### src/rtl/cpu_pkg.sv
// cpu_pkg: shared CPU widths, the NOP encoding and the next-PC select encoding.
package cpu_pkg;
  localparam int DEF_ADDR_W = 4;
  localparam int DEF_DATA_W = 32;
  localparam logic [31:0] NOP_INSTR = 32'h0;
  typedef enum logic [1:0] {SEL_SEQ, SEL_HOLD, SEL_BRANCH, SEL_JUMP} pc_sel_e;
endpackage

### src/rtl/instruction_fetch_if.sv
// instruction_fetch_if: fetch-stage bus (decode-stage control, memory port, IF/ID outputs).
// master = fetch unit (drives instruction_addr, ifid_*, pc_wrap); slave = pipeline/memory side.
interface instruction_fetch_if import cpu_pkg::*; #(
  parameter int ADDR_W = DEF_ADDR_W,
  parameter int DATA_W = DEF_DATA_W
);
  logic              stall;
  logic              flush;
  logic              branch_taken;
  logic [15:0]       branch_offset;
  logic              jump;
  logic [25:0]       jump_target;
  logic [ADDR_W-1:0] instruction_addr;
  logic [DATA_W-1:0] instruction;
  logic [DATA_W-1:0] ifid_instruction;
  logic [ADDR_W-1:0] ifid_pc_plus1;
  logic              ifid_valid;
  logic              pc_wrap;
  modport master (
    input  stall, flush, branch_taken, branch_offset, jump, jump_target, instruction,
    output instruction_addr, ifid_instruction, ifid_pc_plus1, ifid_valid, pc_wrap
  );
  modport slave (
    output stall, flush, branch_taken, branch_offset, jump, jump_target, instruction,
    input  instruction_addr, ifid_instruction, ifid_pc_plus1, ifid_valid, pc_wrap
  );
endinterface

### src/rtl/pc_reg.sv
// pc_reg: program counter with prioritised next-PC mux and sequential-wrap pulse.
// In: clk, rst (async active-low), jump_i/branch_i (already qualified), stall_i, targets.
// Out: pc_o (registered PC), pc_wrap_o (registered pulse after a sequential max->0 step).
module pc_reg import cpu_pkg::*; #(
  parameter int ADDR_W = DEF_ADDR_W,
  parameter int unsigned RESET_PC = 0
) (
  input  logic              clk,
  input  logic              rst,
  input  logic              stall_i,
  input  logic              jump_i,
  input  logic              branch_i,
  input  logic [ADDR_W-1:0] jump_target_i,
  input  logic [ADDR_W-1:0] branch_base_i,
  input  logic [ADDR_W-1:0] branch_offset_i,
  output logic [ADDR_W-1:0] pc_o,
  output logic              pc_wrap_o
);
  pc_sel_e           sel;
  logic [ADDR_W-1:0] pc_q, pc_d;
  logic              wrap_q, wrap_d;
  always_comb begin
    sel = jump_i ? SEL_JUMP : branch_i ? SEL_BRANCH : stall_i ? SEL_HOLD : SEL_SEQ;
    pc_d = sel == SEL_JUMP   ? jump_target_i :
           sel == SEL_BRANCH ? branch_base_i + branch_offset_i :
           sel == SEL_HOLD   ? pc_q : pc_q + 1'b1;
    // only a sequential step off the top counts as a wrap; redirects to 0 do not
    wrap_d = sel == SEL_SEQ && &pc_q;
  end
  always_ff @(posedge clk or negedge rst)
    if (!rst) begin
      pc_q   <= ADDR_W'(RESET_PC);
      wrap_q <= 1'b0;
    end else begin
      pc_q   <= pc_d;
      wrap_q <= wrap_d;
    end
  assign pc_o      = pc_q;
  assign pc_wrap_o = wrap_q;
endmodule

### src/rtl/instruction_fetch.sv
// instruction_fetch: PC + IF/ID pipeline register for a single-issue fetch stage.
// In: clk, rst (async active-low), bus (master modport: decode control, memory read data).
// Out (via bus): instruction_addr (PC), ifid_instruction/ifid_pc_plus1/ifid_valid, pc_wrap.
module instruction_fetch import cpu_pkg::*; #(
  parameter int ADDR_W = DEF_ADDR_W,
  parameter int DATA_W = DEF_DATA_W,
  parameter int unsigned RESET_PC = 0
) (
  input logic clk,
  input logic rst,
  instruction_fetch_if.master bus
);
  logic [ADDR_W-1:0] pc, pc_plus1;
  logic [DATA_W-1:0] ifid_instr_q, ifid_instr_d;
  logic [ADDR_W-1:0] ifid_pc1_q, ifid_pc1_d;
  logic              ifid_valid_q, ifid_valid_d;
  logic              jump_en, branch_en, redirect;
  logic              unused_hi;
  // decode-stage redirects only count when decode holds a real instruction
  assign jump_en   = bus.jump & ifid_valid_q;
  assign branch_en = bus.branch_taken & ifid_valid_q;
  assign redirect  = jump_en | branch_en;
  assign pc_plus1  = pc + 1'b1;
  assign unused_hi = ^{bus.jump_target[25:ADDR_W], bus.branch_offset[15:ADDR_W]};
  pc_reg #(.ADDR_W(ADDR_W), .RESET_PC(RESET_PC)) u_pc (
    .clk,
    .rst,
    .stall_i        (bus.stall),
    .jump_i         (jump_en),
    .branch_i       (branch_en),
    .jump_target_i  (bus.jump_target[ADDR_W-1:0]),
    .branch_base_i  (ifid_pc1_q),
    .branch_offset_i(bus.branch_offset[ADDR_W-1:0]),
    .pc_o           (pc),
    .pc_wrap_o      (bus.pc_wrap)
  );
  // redirect beats flush beats stall; a redirect overrides stall entirely
  always_comb begin
    ifid_instr_d = redirect | bus.flush ? DATA_W'(NOP_INSTR) : bus.stall ? ifid_instr_q : bus.instruction;
    ifid_pc1_d   = redirect ? '0 : bus.stall ? ifid_pc1_q : pc_plus1;
    ifid_valid_d = redirect | bus.flush ? 1'b0 : bus.stall ? ifid_valid_q : 1'b1;
  end
  always_ff @(posedge clk or negedge rst)
    if (!rst) begin
      ifid_instr_q <= '0;
      ifid_pc1_q   <= '0;
      ifid_valid_q <= 1'b0;
    end else begin
      ifid_instr_q <= ifid_instr_d;
      ifid_pc1_q   <= ifid_pc1_d;
      ifid_valid_q <= ifid_valid_d;
    end
  assign bus.instruction_addr = pc;
  assign bus.ifid_instruction = ifid_instr_q;
  assign bus.ifid_pc_plus1    = ifid_pc1_q;
  assign bus.ifid_valid       = ifid_valid_q;
endmodule

### src/flat_wrapper.sv
// flat-port wrapper written by rule: the top's interface ports become plain ports
module instruction_fetch_flat import cpu_pkg::*;
#(
  parameter int ADDR_W = DEF_ADDR_W,
  parameter int DATA_W = DEF_DATA_W,
  parameter int unsigned RESET_PC = 0
)
  (clk, rst, bus_stall, bus_flush, bus_branch_taken, bus_branch_offset, bus_jump, bus_jump_target, bus_instruction, bus_instruction_addr, bus_ifid_instruction, bus_ifid_pc_plus1, bus_ifid_valid, bus_pc_wrap);
  instruction_fetch_if #(.ADDR_W(ADDR_W), .DATA_W(DATA_W)) bus_i ();
  input logic clk;
  input logic rst;
  input wire logic [$bits(bus_i.stall)-1:0] bus_stall;
  input wire logic [$bits(bus_i.flush)-1:0] bus_flush;
  input wire logic [$bits(bus_i.branch_taken)-1:0] bus_branch_taken;
  input wire logic [$bits(bus_i.branch_offset)-1:0] bus_branch_offset;
  input wire logic [$bits(bus_i.jump)-1:0] bus_jump;
  input wire logic [$bits(bus_i.jump_target)-1:0] bus_jump_target;
  input wire logic [$bits(bus_i.instruction)-1:0] bus_instruction;
  output wire logic [$bits(bus_i.instruction_addr)-1:0] bus_instruction_addr;
  output wire logic [$bits(bus_i.ifid_instruction)-1:0] bus_ifid_instruction;
  output wire logic [$bits(bus_i.ifid_pc_plus1)-1:0] bus_ifid_pc_plus1;
  output wire logic [$bits(bus_i.ifid_valid)-1:0] bus_ifid_valid;
  output wire logic [$bits(bus_i.pc_wrap)-1:0] bus_pc_wrap;
  assign bus_i.stall = bus_stall;
  assign bus_i.flush = bus_flush;
  assign bus_i.branch_taken = bus_branch_taken;
  assign bus_i.branch_offset = bus_branch_offset;
  assign bus_i.jump = bus_jump;
  assign bus_i.jump_target = bus_jump_target;
  assign bus_i.instruction = bus_instruction;
  assign bus_instruction_addr = bus_i.instruction_addr;
  assign bus_ifid_instruction = bus_i.ifid_instruction;
  assign bus_ifid_pc_plus1 = bus_i.ifid_pc_plus1;
  assign bus_ifid_valid = bus_i.ifid_valid;
  assign bus_pc_wrap = bus_i.pc_wrap;
  instruction_fetch #(.ADDR_W(ADDR_W), .DATA_W(DATA_W), .RESET_PC(RESET_PC)) u_core (.clk(clk), .rst(rst), .bus(bus_i));
endmodule
### config.mk
export PLATFORM = ihp-sg13g2
export DESIGN_NAME = instruction_fetch_flat
export DESIGN_NICKNAME = d
export VERILOG_FILES = /design/src/rtl/cpu_pkg.sv /design/src/rtl/instruction_fetch_if.sv /design/src/rtl/pc_reg.sv /design/src/rtl/instruction_fetch.sv /design/src/flat_wrapper.sv
export SDC_FILE = /design/constraint.sdc
export NUM_CORES = 1
export LEC_CHECK = 0
export ABC_AREA = 1
export BUFFER_PORTS_ARGS = -buffer_cell sg13g2_buf_4
export CORE_MARGIN = 25
export CORE_UTILIZATION = 35
export CTS_CLUSTER_DIAMETER = 100
export DETAILED_ROUTE_END_ITERATION = 12
export GPL_TIMING_DRIVEN = 0
export PLACE_DENSITY_LB_ADDON = 0.25
export REMOVE_ABC_BUFFERS = 1
export SETUP_SLACK_MARGIN = 0.05
export SLEW_MARGIN = 20
export SYNTH_ARGS = -nofsm -noshare
export SYNTH_HDL_FRONTEND = slang
export SYNTH_SLANG_ARGS = --single-unit
### constraint.sdc
create_clock -name clk -period 0.9 [get_ports clk]
set_input_delay 0.135 -clock clk [delete_from_list [all_inputs] [get_ports clk]]
set_output_delay 0.135 -clock clk [all_outputs]
set_load 0.02 [all_outputs]
==> results.toml, run 1 <==
[finish]
diodes = 0
syn_to_final_growth_pct = 54.8
regArea_um2 = 2060
fillers = 576
drive_above_1_share_pct = 48.5
layout_common_cells = "buf_4 (100), inv_1 (47), dfrbpq_1 (38)"
final_non_filler_cells = 357
final_net_count = 433
multiInputGateArea_um2 = 1200
mostFrequentLayoutCell = "buf_4"

[place]
hpwl_after_detailed_placement_um = 7300
placement.io_buffers = 87
place_congestion = 0.548
place_ws_ns = -0.580
numPlacedInstances = 318

[critical_path]
worst_ep_required_time_ns = 1.01
crit-reg2reg-capture = "u_core.u_pc.pc_o[2]$_DFFE_PN0P_"
critical_path_buf_inv_count = 4
cp_cell_instances = "nand2_2 > nand2_2 > buf_2 > buf_2 > nor2_2 > inv_2 > buf_8 > nand2_1 > a21oi_1 > a22oi_1"
worstSetupEndpointType = "flip-flop"
critical-path-slowest-cell = "dfrbpq_2"
worst_reg2reg_path_depth = 10
crit_family = "buffers and inverters"
regToRegSetupSlack_ns = -0.07
critical_path.reg2reg.startpoint = "u_core.bus.ifid_valid$_DFFE_PN0P_"
criticalPathCategory = "flip-flop to flip-flop"
cp_max_fo = 8
start_kind = "flip-flop"
crit_path_max_incr_delay_ns = 0.21
cp_data_arrival_time_ns = 1.09

[clock_tree]
clk_root_buffer_cell = "buf_4"
cts_tree = "built"
tritoncts.num_buffers = 9
cts-root-to-sink-buffers = 2
holdBufCountCts = 0
cts.htree.levels = 3
clkLatencyLatePin_ns = 0.23
cts.sink_count = 42
cts.clk_slew.worst_paths_ns = 0.05

[floorplanning]
placementRows = 26
fp.dieArea_um2 = 22800
die_h_um = 151
tapCellCount = 0
die-width_um = 151
floorplan.initialDensity_pct = 36.2
floorplan.io_pins = 122
core_region_area_um2 = 9860

[power]
power.internal_mw = 3.75
net-switching-power_mw = 1.10
power_frac_seq_pct = 60.1
power.density_cell_area_nw_per_um2 = 878
leakagePower_nw = 312
total_power_mw = 4.85
share_comb_of_total_power_pct = 22.8
power_switching_share_pct = 22.6
clock_power_share_pct = 17.1
peakVddDrop_v = 0.0104

[global_route]
initial_antenna_violation_count = 0
grt_pass1_wl_um = 13700
gr-usage-all-layers_pct = 5.81
grt_max_degree = 9
number_of_global_route_vias_before_repair = 1924
grt_overflow = 0

[worst_hold_path]
min-delay-path-class = "primary input to flip-flop"
hold_depth = 3
whs_endpoint = "u_core.bus.ifid_instruction[23]$_DFFE_PN0P_"
min_from = "bus_instruction[23]"

[routing]
drt_pre_antenna_iters = 4
route.vias.total = 1765
route.detailed.wl_per_inst_um = 26.0
drt-initial-drc-count = 80
detail-route-antenna-nets = 0
final_wirelength_um = 9300
viasPerCell = 4.94
drc = 0

[timing]
max-slew-margin-rel_pct = 90.3
finalSetupViolations = 36
clock_skew_ns = 0.00328
maxClockFrequency_mhz = 1030
finalHoldViolations = 0
fin_crit_ns = 0.975
number_of_max_fanout_violations_in_the_final_report = 0
fin_crit_sh_pct = 108
report.final.slew_viol_count = 0
timing_worst_slew_pin_value_ns = 0.242
layout_setup_ws_ns = -0.0749
rsz0062_at_grt = "true"

[logic_synthesis]
post-synth-top-area-cell = "dfrbpq_1"
synthesis.yosys.warnings = 1
synthDominantCellAreaShare_pct = 57.6
avgSynthCellArea_um2 = 16.5
netlist_top_cells_area = "dfrbpq_1 (58%), nand2_2 (10%), o21ai_1 (9.4%)"
yosysSeqAreaShare_pct = 57.6
postSynthRegisterBits = 42
netlist_instances = 217
netlist_area_um2 = 3570
ys_types = 19

[outcome]
outcome = "finished with violations"
violated_checks = "setup timing"

[job]
drv_cap = 0
cells in the mapped netlist:
| cell | n |
|---|---|
| a21oi_1 | 10 |
| inv_1 | 44 |
| buf_8 | 3 |
| nand2_1 | 15 |
| nand2_2 | 34 |
| buf_2 | 4 |
| nand2b_1 | 2 |
| nand3_1 | 4 |
| nor2_2 | 3 |
| xor2_1 | 1 |
| a22oi_1 | 2 |
| o21ai_1 | 37 |
| nor2_1 | 11 |
| dfrbpq_1 | 42 |
| nand3b_1 | 1 |
| nor3_1 | 1 |
| inv_2 | 1 |
| xnor2_1 | 1 |
| a221oi_1 | 1 |
stage by stage:
stage	instance area (um^2)	util [%]	hold slack (ns)	setup TNS (ns)
floorplan	3460	-	0.194	-14.26
global placement	4730	47.9	0.288	-21.65
detailed placement	4880	49.5	0.291	-17.51
CTS	5440	55.2	0.0431	-2.28
global route	5530	56.1	0.0259	-4.69
finish	5530	56.1	0.0533	-1.21
power by group through the flow:
| stage | clock network (mW) | registers, mW | logic, mW |
|---|---|---|---|
| final | 0.829 | 2.91 | 1.11 |
| after global placement | 0 | 2.92 | 0.922 |
| after global routing | 0.942 | 2.93 | 1.21 |
| after detailed placement | 0 | 2.93 | 0.956 |
| after CTS | 0.858 | 2.91 | 1.08 |
| after floorplan | 0 | 3.03 | 0.323 |
area by class of cell:
class                      instances  share of cell area [%]
sequential                        42                    37.3
timing repair buffer             132                    33.4
multi-input combinational        123                    21.6
inverter                          45                    4.63
clock buffer                       9                    2.36
clock inverter                     6                   0.591
registers in the layout (all words and copies together), names as in the netlist:
name,flops
u_core.bus.ifid_instruction,32
u_core.bus.ifid_pc_plus1,4
u_core.u_pc.pc_o,4
u_core.bus.ifid_valid,1
u_core.u_pc.pc_wrap_o,1
metal layers:
layer | global-route usage [%] | wire length, um
Metal3 | 9.45 | 4280
Metal2 | 14.3 | 4990
Metal4 | 0 | 24
Metal5 | 0 | 0
cells by family (layout without fill, tap and decap cells):
| family | after synthesis | in the layout | synth area share [%] |
|---|---|---|---|
| simple gates | 71 | 71 | 18.7 |
| buf+inv | 52 | 192 | 9.91 |
| compound gates | 50 | 50 | 13.0 |
| flops | 42 | 42 | 57.6 |
| xor+xnor | 2 | 2 | 0.813 |
worst reg2reg max path: stages, from the launching register on:
cell and delay (ns):
dfrbpq_2 0.21, nand2_2 0.06, nand2_2 0.05, buf_2 0.09
buf_2 0.08, nor2_2 0.04, inv_2 0.05, buf_8 0.08
nand2_1 0.06, a21oi_1 0.08, a22oi_1 0.06
what timing repair did:
| action | 4_1_cts | 5_1_grt |
|---|---|---|
| pin swaps | 10 | 5 |
| endpoints found under the setup margin | 47 | 55 |
| setup buffers | 23 | 8 |
| gates resized for setup | 44 | 17 |
how the worst max path moves through the flow:
| stage | slack (ns) | start | cells past startpoint | to |
|---|---|---|---|---|
| after global placement | -0.70 | u_core.bus.ifid_valid$_DFFE_PN0P_ | 7 | u_core.bus.ifid_instruction[0]$_DFFE_PN0P_ |
| after global routing | -0.15 | u_core.bus.ifid_valid$_DFFE_PN0P_ | 9 | u_core.bus.ifid_instruction[16]$_DFFE_PN0P_ |
| after floorplan | -0.47 | u_core.bus.ifid_valid$_DFFE_PN0P_ | 7 | u_core.bus.ifid_instruction[0]$_DFFE_PN0P_ |
| final | -0.07 | u_core.bus.ifid_valid$_DFFE_PN0P_ | 10 | u_core.u_pc.pc_o[2]$_DFFE_PN0P_ |
| after CTS | -0.09 | u_core.bus.ifid_valid$_DFFE_PN0P_ | 9 | u_core.bus.ifid_instruction[16]$_DFFE_PN0P_ |
| after detailed placement | -0.58 | u_core.bus.ifid_valid$_DFFE_PN0P_ | 10 | u_core.bus.ifid_instruction[12]$_DFFE_PN0P_ |
Power figures use the tool's default switching activity.
==> run 2, diff against run 1 <==
--- a/config.mk
+++ b/config.mk
@@ -7,12 +7,15 @@
 export LEC_CHECK = 0
 export ABC_AREA = 1
 export BUFFER_PORTS_ARGS = -buffer_cell sg13g2_buf_4
+export CELL_PAD_IN_SITES_DETAIL_PLACEMENT = 1
+export CELL_PAD_IN_SITES_GLOBAL_PLACEMENT = 1
 export CORE_MARGIN = 25
 export CORE_UTILIZATION = 35
 export CTS_CLUSTER_DIAMETER = 100
 export DETAILED_ROUTE_END_ITERATION = 12
 export GPL_TIMING_DRIVEN = 0
 export PLACE_DENSITY_LB_ADDON = 0.25
+export RECOVER_POWER = 50
 export REMOVE_ABC_BUFFERS = 1
 export SETUP_SLACK_MARGIN = 0.05
 export SLEW_MARGIN = 20
==> constraint.sdc (replaced) <==
create_clock -name clk -period 1.2 [get_ports clk]
set_input_delay 0.18 -clock clk [delete_from_list [all_inputs] [get_ports clk]]
set_output_delay 0.18 -clock clk [all_outputs]
set_load 0.02 [all_outputs]
==> run 2 against run 1 <==
- the flow now finishes without violations
- global-route usage down 0.14 points
- critical path depth is 1 lower
- sequential share of layout area increased by 4.1 points
- total power decreased by 28%
- combinational power decreased by 37%
- cell area decreased by 10%
- clock power fell by 26%
- largest cell class unchanged
- highest routed layer unchanged
==> results.toml, run 2 (synthesis gave the netlist of run 1 again) <==
[finish]
layout_common_cells = "buf_4 (76), inv_1 (50), dfrbpq_1 (41)"
largest_register_ffs = 32
stdcell_area_um2 = 4970
syn_to_final_growth_pct = 39.2
final_non_filler_cells = 334
mostFrequentLayoutCell = "buf_4"
utilization_pct = 50.4
final_net_count = 410
drive_above_1_share_pct = 37.4
diodes = 0

[power]
power.density_cell_area_nw_per_um2 = 703
leakagePower_nw = 308
peakVddDrop_v = 0.00500
total_power_mw = 3.49

[floorplanning]
floorplan.initialDensity_pct = 36.2
core_region_area_um2 = 9860
die_h_um = 151
floorplan.io_pins = 122
tapCellCount = 0
placementRows = 26
fp.dieArea_um2 = 22800
die-width_um = 151

[timing]
fin_crit_ns = 1.06
rsz0062_at_grt = "false"
report.final.slew_viol_count = 0
maxClockFrequency_mhz = 943
finalHoldViolations = 0
finalSetupViolations = 0
fin_crit_sh_pct = 88.3
clock_skew_ns = 0.00391
timing_worst_slew_pin_value_ns = 0.247
number_of_max_fanout_violations_in_the_final_report = 0
max-slew-margin-rel_pct = 90.1

[clock_tree]
clkLatencyLatePin_ns = 0.23
clk_root_buffer_cell = "buf_4"
holdBufCountCts = 0
cts-root-to-sink-buffers = 2
cts.sink_count = 42
cts.clk_slew.worst_paths_ns = 0.05
cts_tree = "built"
tritoncts.num_buffers = 9
cts.htree.levels = 3

[critical_path]
crit_end = "u_core.bus.ifid_instruction[4]$_DFFE_PN0P_"
worstSetupEndpointType = "flip-flop"
critical_path.reg2reg.startpoint = "u_core.bus.ifid_valid$_DFFE_PN0P_"
cp_data_arrival_time_ns = 1.16
worst_setup_path_startpoint = "u_core.bus.ifid_valid$_DFFE_PN0P_"
cp_max_fo = 8
crit-reg2reg-capture = "u_core.bus.ifid_instruction[4]$_DFFE_PN0P_"
regToRegSetupSlack_ns = 0.14
start_kind = "flip-flop"
criticalPathCategory = "flip-flop to flip-flop"
worst_reg2reg_path_depth = 9
worst_ep_required_time_ns = 1.30

[place]
place_congestion = 0.500
placement.io_buffers = 87
numPlacedInstances = 316
hpwl_after_detailed_placement_um = 7650
placement.cell_area_um2 = 4860

[global_route]
grt_pass1_wl_um = 13500
gr-usage-all-layers_pct = 5.66
grt_max_degree = 9
initial_antenna_violation_count = 0
grt_overflow = 0
number_of_global_route_vias_before_repair = 1893

[routing]
detail-route-antenna-nets = 0
drt_pre_antenna_iters = 4
drc = 0
drt-initial-drc-count = 73
viasPerCell = 5.10
route.vias.total = 1704
final_wirelength_um = 9200
route.detailed.wl_per_inst_um = 27.5

[job]
drv_cap = 0

[outcome]
outcome = "completed"

[worst_hold_path]
min-delay-path-class = "primary input to flip-flop"
-- run 2: cell count changes in the layout (fill, tap and decap cells not counted), moves of 4 or more --
cell,delta
nor2_1,+4
buf_1,+11
buf_2,-4
buf_4,-24
nor2_2,-4
-- run 2: layout make-up --
class / count / area (um^2)
repair buffers: 109 / 1340
clock buffers: 9 / 131
inverters: 45 / 247
clock inverters: 6 / 32.7
fillers: 694 / 4890
flip-flops and latches: 42 / 2060
multi-input cells: 123 / 1160
-- run 2: through the flow --
stage | setup WS (ns) | setup TNS [ns] | hold slack [ns]
after floorplan | -0.167 | -4.65 | 0.239
after global placement | -0.470 | -14.04 | 0.288
after detailed placement | -0.131 | -2.16 | 0.291
after CTS | 0.0367 | 0 | 0.0927
after global routing | 0.0453 | 0 | 0.0783
final | 0.140 | 0 | 0.104
-- run 2: critical path, stage by stage (launching register included) --
cell      delay, ns
dfrbpq_2       0.21
nand2_2        0.05
nand2_2        0.10
nor2_2         0.10
inv_2          0.05
nor2_2         0.06
buf_2          0.15
buf_8          0.12
nand2_2        0.05
o21ai_1        0.04
-- run 2: worst min-delay path by stage --
stage               slack, ns                                        start  depth (start not counted)                                           to
global route             0.08                           bus_instruction[3]                          3   u_core.bus.ifid_instruction[3]$_DFFE_PN0P_
finish                   0.10                          bus_instruction[21]                          3  u_core.bus.ifid_instruction[21]$_DFFE_PN0P_
global placement         0.29   u_core.bus.ifid_instruction[3]$_DFFE_PN0P_                          2   u_core.bus.ifid_instruction[3]$_DFFE_PN0P_
CTS                      0.09                          bus_instruction[21]                          3  u_core.bus.ifid_instruction[21]$_DFFE_PN0P_
detailed placement       0.29  u_core.bus.ifid_instruction[20]$_DFFE_PN0P_                          2  u_core.bus.ifid_instruction[20]$_DFFE_PN0P_
floorplan                0.24                                    bus_stall                          1              u_core.u_pc.pc_wrap_o$_DFF_PN0_
-- run 2: layer usage --
| layer | wire length, um | track usage [%] | vias up |
|---|---|---|---|
| Metal1 | - | - | 932 |
| Metal2 | 5150 | 14.9 | 758 |
| Metal4 | 68 | 0.0411 | 0 |
| Metal5 | 0 | 0 | - |
| Metal3 | 3980 | 8.49 | 14 |
-- run 2: what timing repair did --
| item | CTS | global route |
|---|---|---|
| gates resized for setup | 11 | 8 |
| setup buffers | 0 | 3 |
| pin swaps | 0 | 0 |
| setup endpoints to repair | 25 | 27 |
-- run 2: report_power, final --
group	switching [mW]	internal [mW]
registers	0.0797	2.09
clock network	0.325	0.291
logic	0.377	0.327
==> run 3, diff against run 2 <==
--- a/config.mk
+++ b/config.mk
@@ -5,7 +5,6 @@
 export SDC_FILE = /design/constraint.sdc
 export NUM_CORES = 1
 export LEC_CHECK = 0
-export ABC_AREA = 1
 export BUFFER_PORTS_ARGS = -buffer_cell sg13g2_buf_4
 export CELL_PAD_IN_SITES_DETAIL_PLACEMENT = 1
 export CELL_PAD_IN_SITES_GLOBAL_PLACEMENT = 1
==> run 3 against run 2 <==
- maximum frequency decreased by 2.4%
- core utilization down 2.0 points
- hold slack improved by 0.021 ns
==> results.toml, run 3 <==
[clock_tree]
cts.htree.levels = 3
cts-root-to-sink-buffers = 2
clk_root_buffer_cell = "buf_4"
tritoncts.num_buffers = 9
cts.sink_count = 42
clkLatencyLatePin_ns = 0.23
cts.clk_slew.worst_paths_ns = 0.05
cts_tree = "built"

[timing]
fin_crit_ns = 1.09
max-slew-margin-rel_pct = 90.5
maxClockFrequency_mhz = 921
rsz0062_at_grt = "true"
final.hold.worst_slack_ns = 0.125
report.final.slew_viol_count = 0
tns_ns = 0
finalSetupViolations = 0
finalHoldViolations = 0
fin_crit_sh_pct = 90.5
number_of_max_fanout_violations_in_the_final_report = 0
layout_setup_ws_ns = 0.114
timing_worst_slew_pin_value_ns = 0.239
clock_skew_ns = 0.00274

[finish]
final_net_count = 384
stdcell_area_um2 = 4720
layout_common_cells = "buf_4 (56), buf_1 (56), dfrbpq_1 (42)"
fillers = 691
drive_above_1_share_pct = 23.4
syn_to_final_growth_pct = 34.4
largest_register_ffs = 32
diodes = 0

[routing]
drt_pre_antenna_iters = 4
viasPerCell = 5.55
route.detailed.wl_per_inst_um = 31.8
detail-route-antenna-nets = 0
drt-initial-drc-count = 55
total_metal3_wirelength_after_detailed_routing_um = 4680
route.metal4.wl_um = 5
wl_metal2_um = 5110
route.vias.total = 1710
final_wirelength_um = 9800
drc = 0

[logic_synthesis]
ys_types = 25
postSynthRegisterBits = 42
ys.flop_type = "dfrbpq_1"
avgSynthCellArea_um2 = 18.7
synthDominantCellAreaShare_pct = 58.5
synthesis.yosys.warnings = 1
netlist_area_um2 = 3520
post-synth-top-area-cell = "dfrbpq_1"
yosysSeqAreaShare_pct = 58.5
yosys.cell_count.top_type = "dfrbpq_1"
netlist_instances = 188
netlist_top_cells_area = "dfrbpq_1 (59%), a22oi_1 (11%), buf_8 (5.4%)"
synth_common_cells = "dfrbpq_1 (42), a22oi_1 (35), inv_1 (34)"

[global_route]
number_of_global_route_vias_before_repair = 1951
grt_pass1_wl_um = 14600
grt_max_degree = 9
initial_antenna_violation_count = 0
grt_overflow = 0
gr-usage-all-layers_pct = 6.13

[power]
total_power_mw = 3.53
leakagePower_nw = 315
peakVddDrop_v = 0.00894
power.density_cell_area_nw_per_um2 = 747

[floorplanning]
tapCellCount = 0
placementRows = 26
floorplan.io_pins = 122
floorplan.initialDensity_pct = 36.0
fp.dieArea_um2 = 22600
die-width_um = 150
die_h_um = 150
core_region_area_um2 = 9770

[critical_path]
start_kind = "flip-flop"
worst_ep_required_time_ns = 1.31
cp_data_arrival_time_ns = 1.20
worstSetupEndpointType = "flip-flop"
cp_max_fo = 8
criticalPathCategory = "flip-flop to flip-flop"

[worst_hold_path]
min-delay-path-class = "primary input to flip-flop"

[place]
placement.io_buffers = 87
place_congestion = 0.563
place_ws_ns = -0.275
placement.cell_area_um2 = 4730
hpwl_after_detailed_placement_um = 7960

[job]
drv_cap = 0

[outcome]
outcome = "completed"
## run 3: path summary, 6_finish.rpt
kind / slack [ns] / end / depth (start not counted) / from
worst max-delay path: 0.11 / u_core.bus.ifid_instruction[1]$_DFFE_PN0P_ / 8 / u_core.bus.ifid_valid$_DFFE_PN0P_
max in group asynchronous: 0.19 / u_core.bus.ifid_instruction[11]$_DFFE_PN0P_ / 4 / rst
min in group asynchronous: 0.42 / u_core.u_pc.pc_o[3]$_DFFE_PN0P_ / 2 / rst
worst max register to register: 0.11 / u_core.bus.ifid_instruction[1]$_DFFE_PN0P_ / 8 / u_core.bus.ifid_valid$_DFFE_PN0P_
worst min register to register: 0.32 / u_core.bus.ifid_instruction[31]$_DFFE_PN0P_ / 2 / u_core.bus.ifid_instruction[31]$_DFFE_PN0P_
worst min-delay path: 0.13 / u_core.bus.ifid_instruction[22]$_DFFE_PN0P_ / 3 / bus_instruction[22]
## run 3: worst max-delay path, cell delays in order (launching register included)
cell and delay, ns:
dfrbpq_1 0.20, nor2b_2 0.10, buf_4 0.10, nor3_2 0.11, buf_2 0.12, buf_8 0.09
buf_2 0.12, a22oi_1 0.09, inv_1 0.04
## run 3: report_power, final
group,internal [mW],switching [mW]
combinational,0.323,0.389
clock,0.291,0.329
sequential,2.10,0.102
## run 3: metal layers
metal   GRT usage, %  vias to the layer above  part of all wire, %
Metal1             -                      906                    -
Metal2          14.8                      802                   52
Metal3          10.2                        2                   48
Metal4             0                        0                0.051
Metal5             0                        -                    0
## run 3: area by class of cell
cell class | instances | area (um^2) | share of cell area [%]
sequential | 42 | 2060 | 43.5
timing repair buffer | 114 | 1240 | 26.2
clock inverter | 6 | 32.7 | 0.691
inverter | 34 | 185 | 3.92
multi-input combinational | 103 | 1080 | 22.9
clock buffer | 9 | 131 | 2.76
## run 3: cells by family after synthesis
family          after synthesis  synth area share [%]
compound gates               53                  15.9
buf+inv                      43                  10.9
flops                        42                  58.5
simple gates                 38                  9.50
xor+xnor                     10                  4.13
mux                           2                  1.03
## run 3: what timing repair did
action	CTS	global route
setup buffers	6	1
hold endpoints to repair	0	0
pin swaps	2	1
hold buffers	0	0
gates resized for setup	15	5
setup endpoints to repair	25	19
## run 3: stage by stage
| stage | cells | utilization [%] |
|---|---|---|
| after floorplan | 179 | - |
| after global placement | 266 | 46.9 |
| after detailed placement | 286 | 48.4 |
| after CTS | 307 | 51.2 |
| after global routing | 308 | 48.4 |
| final | 308 | 48.4 |
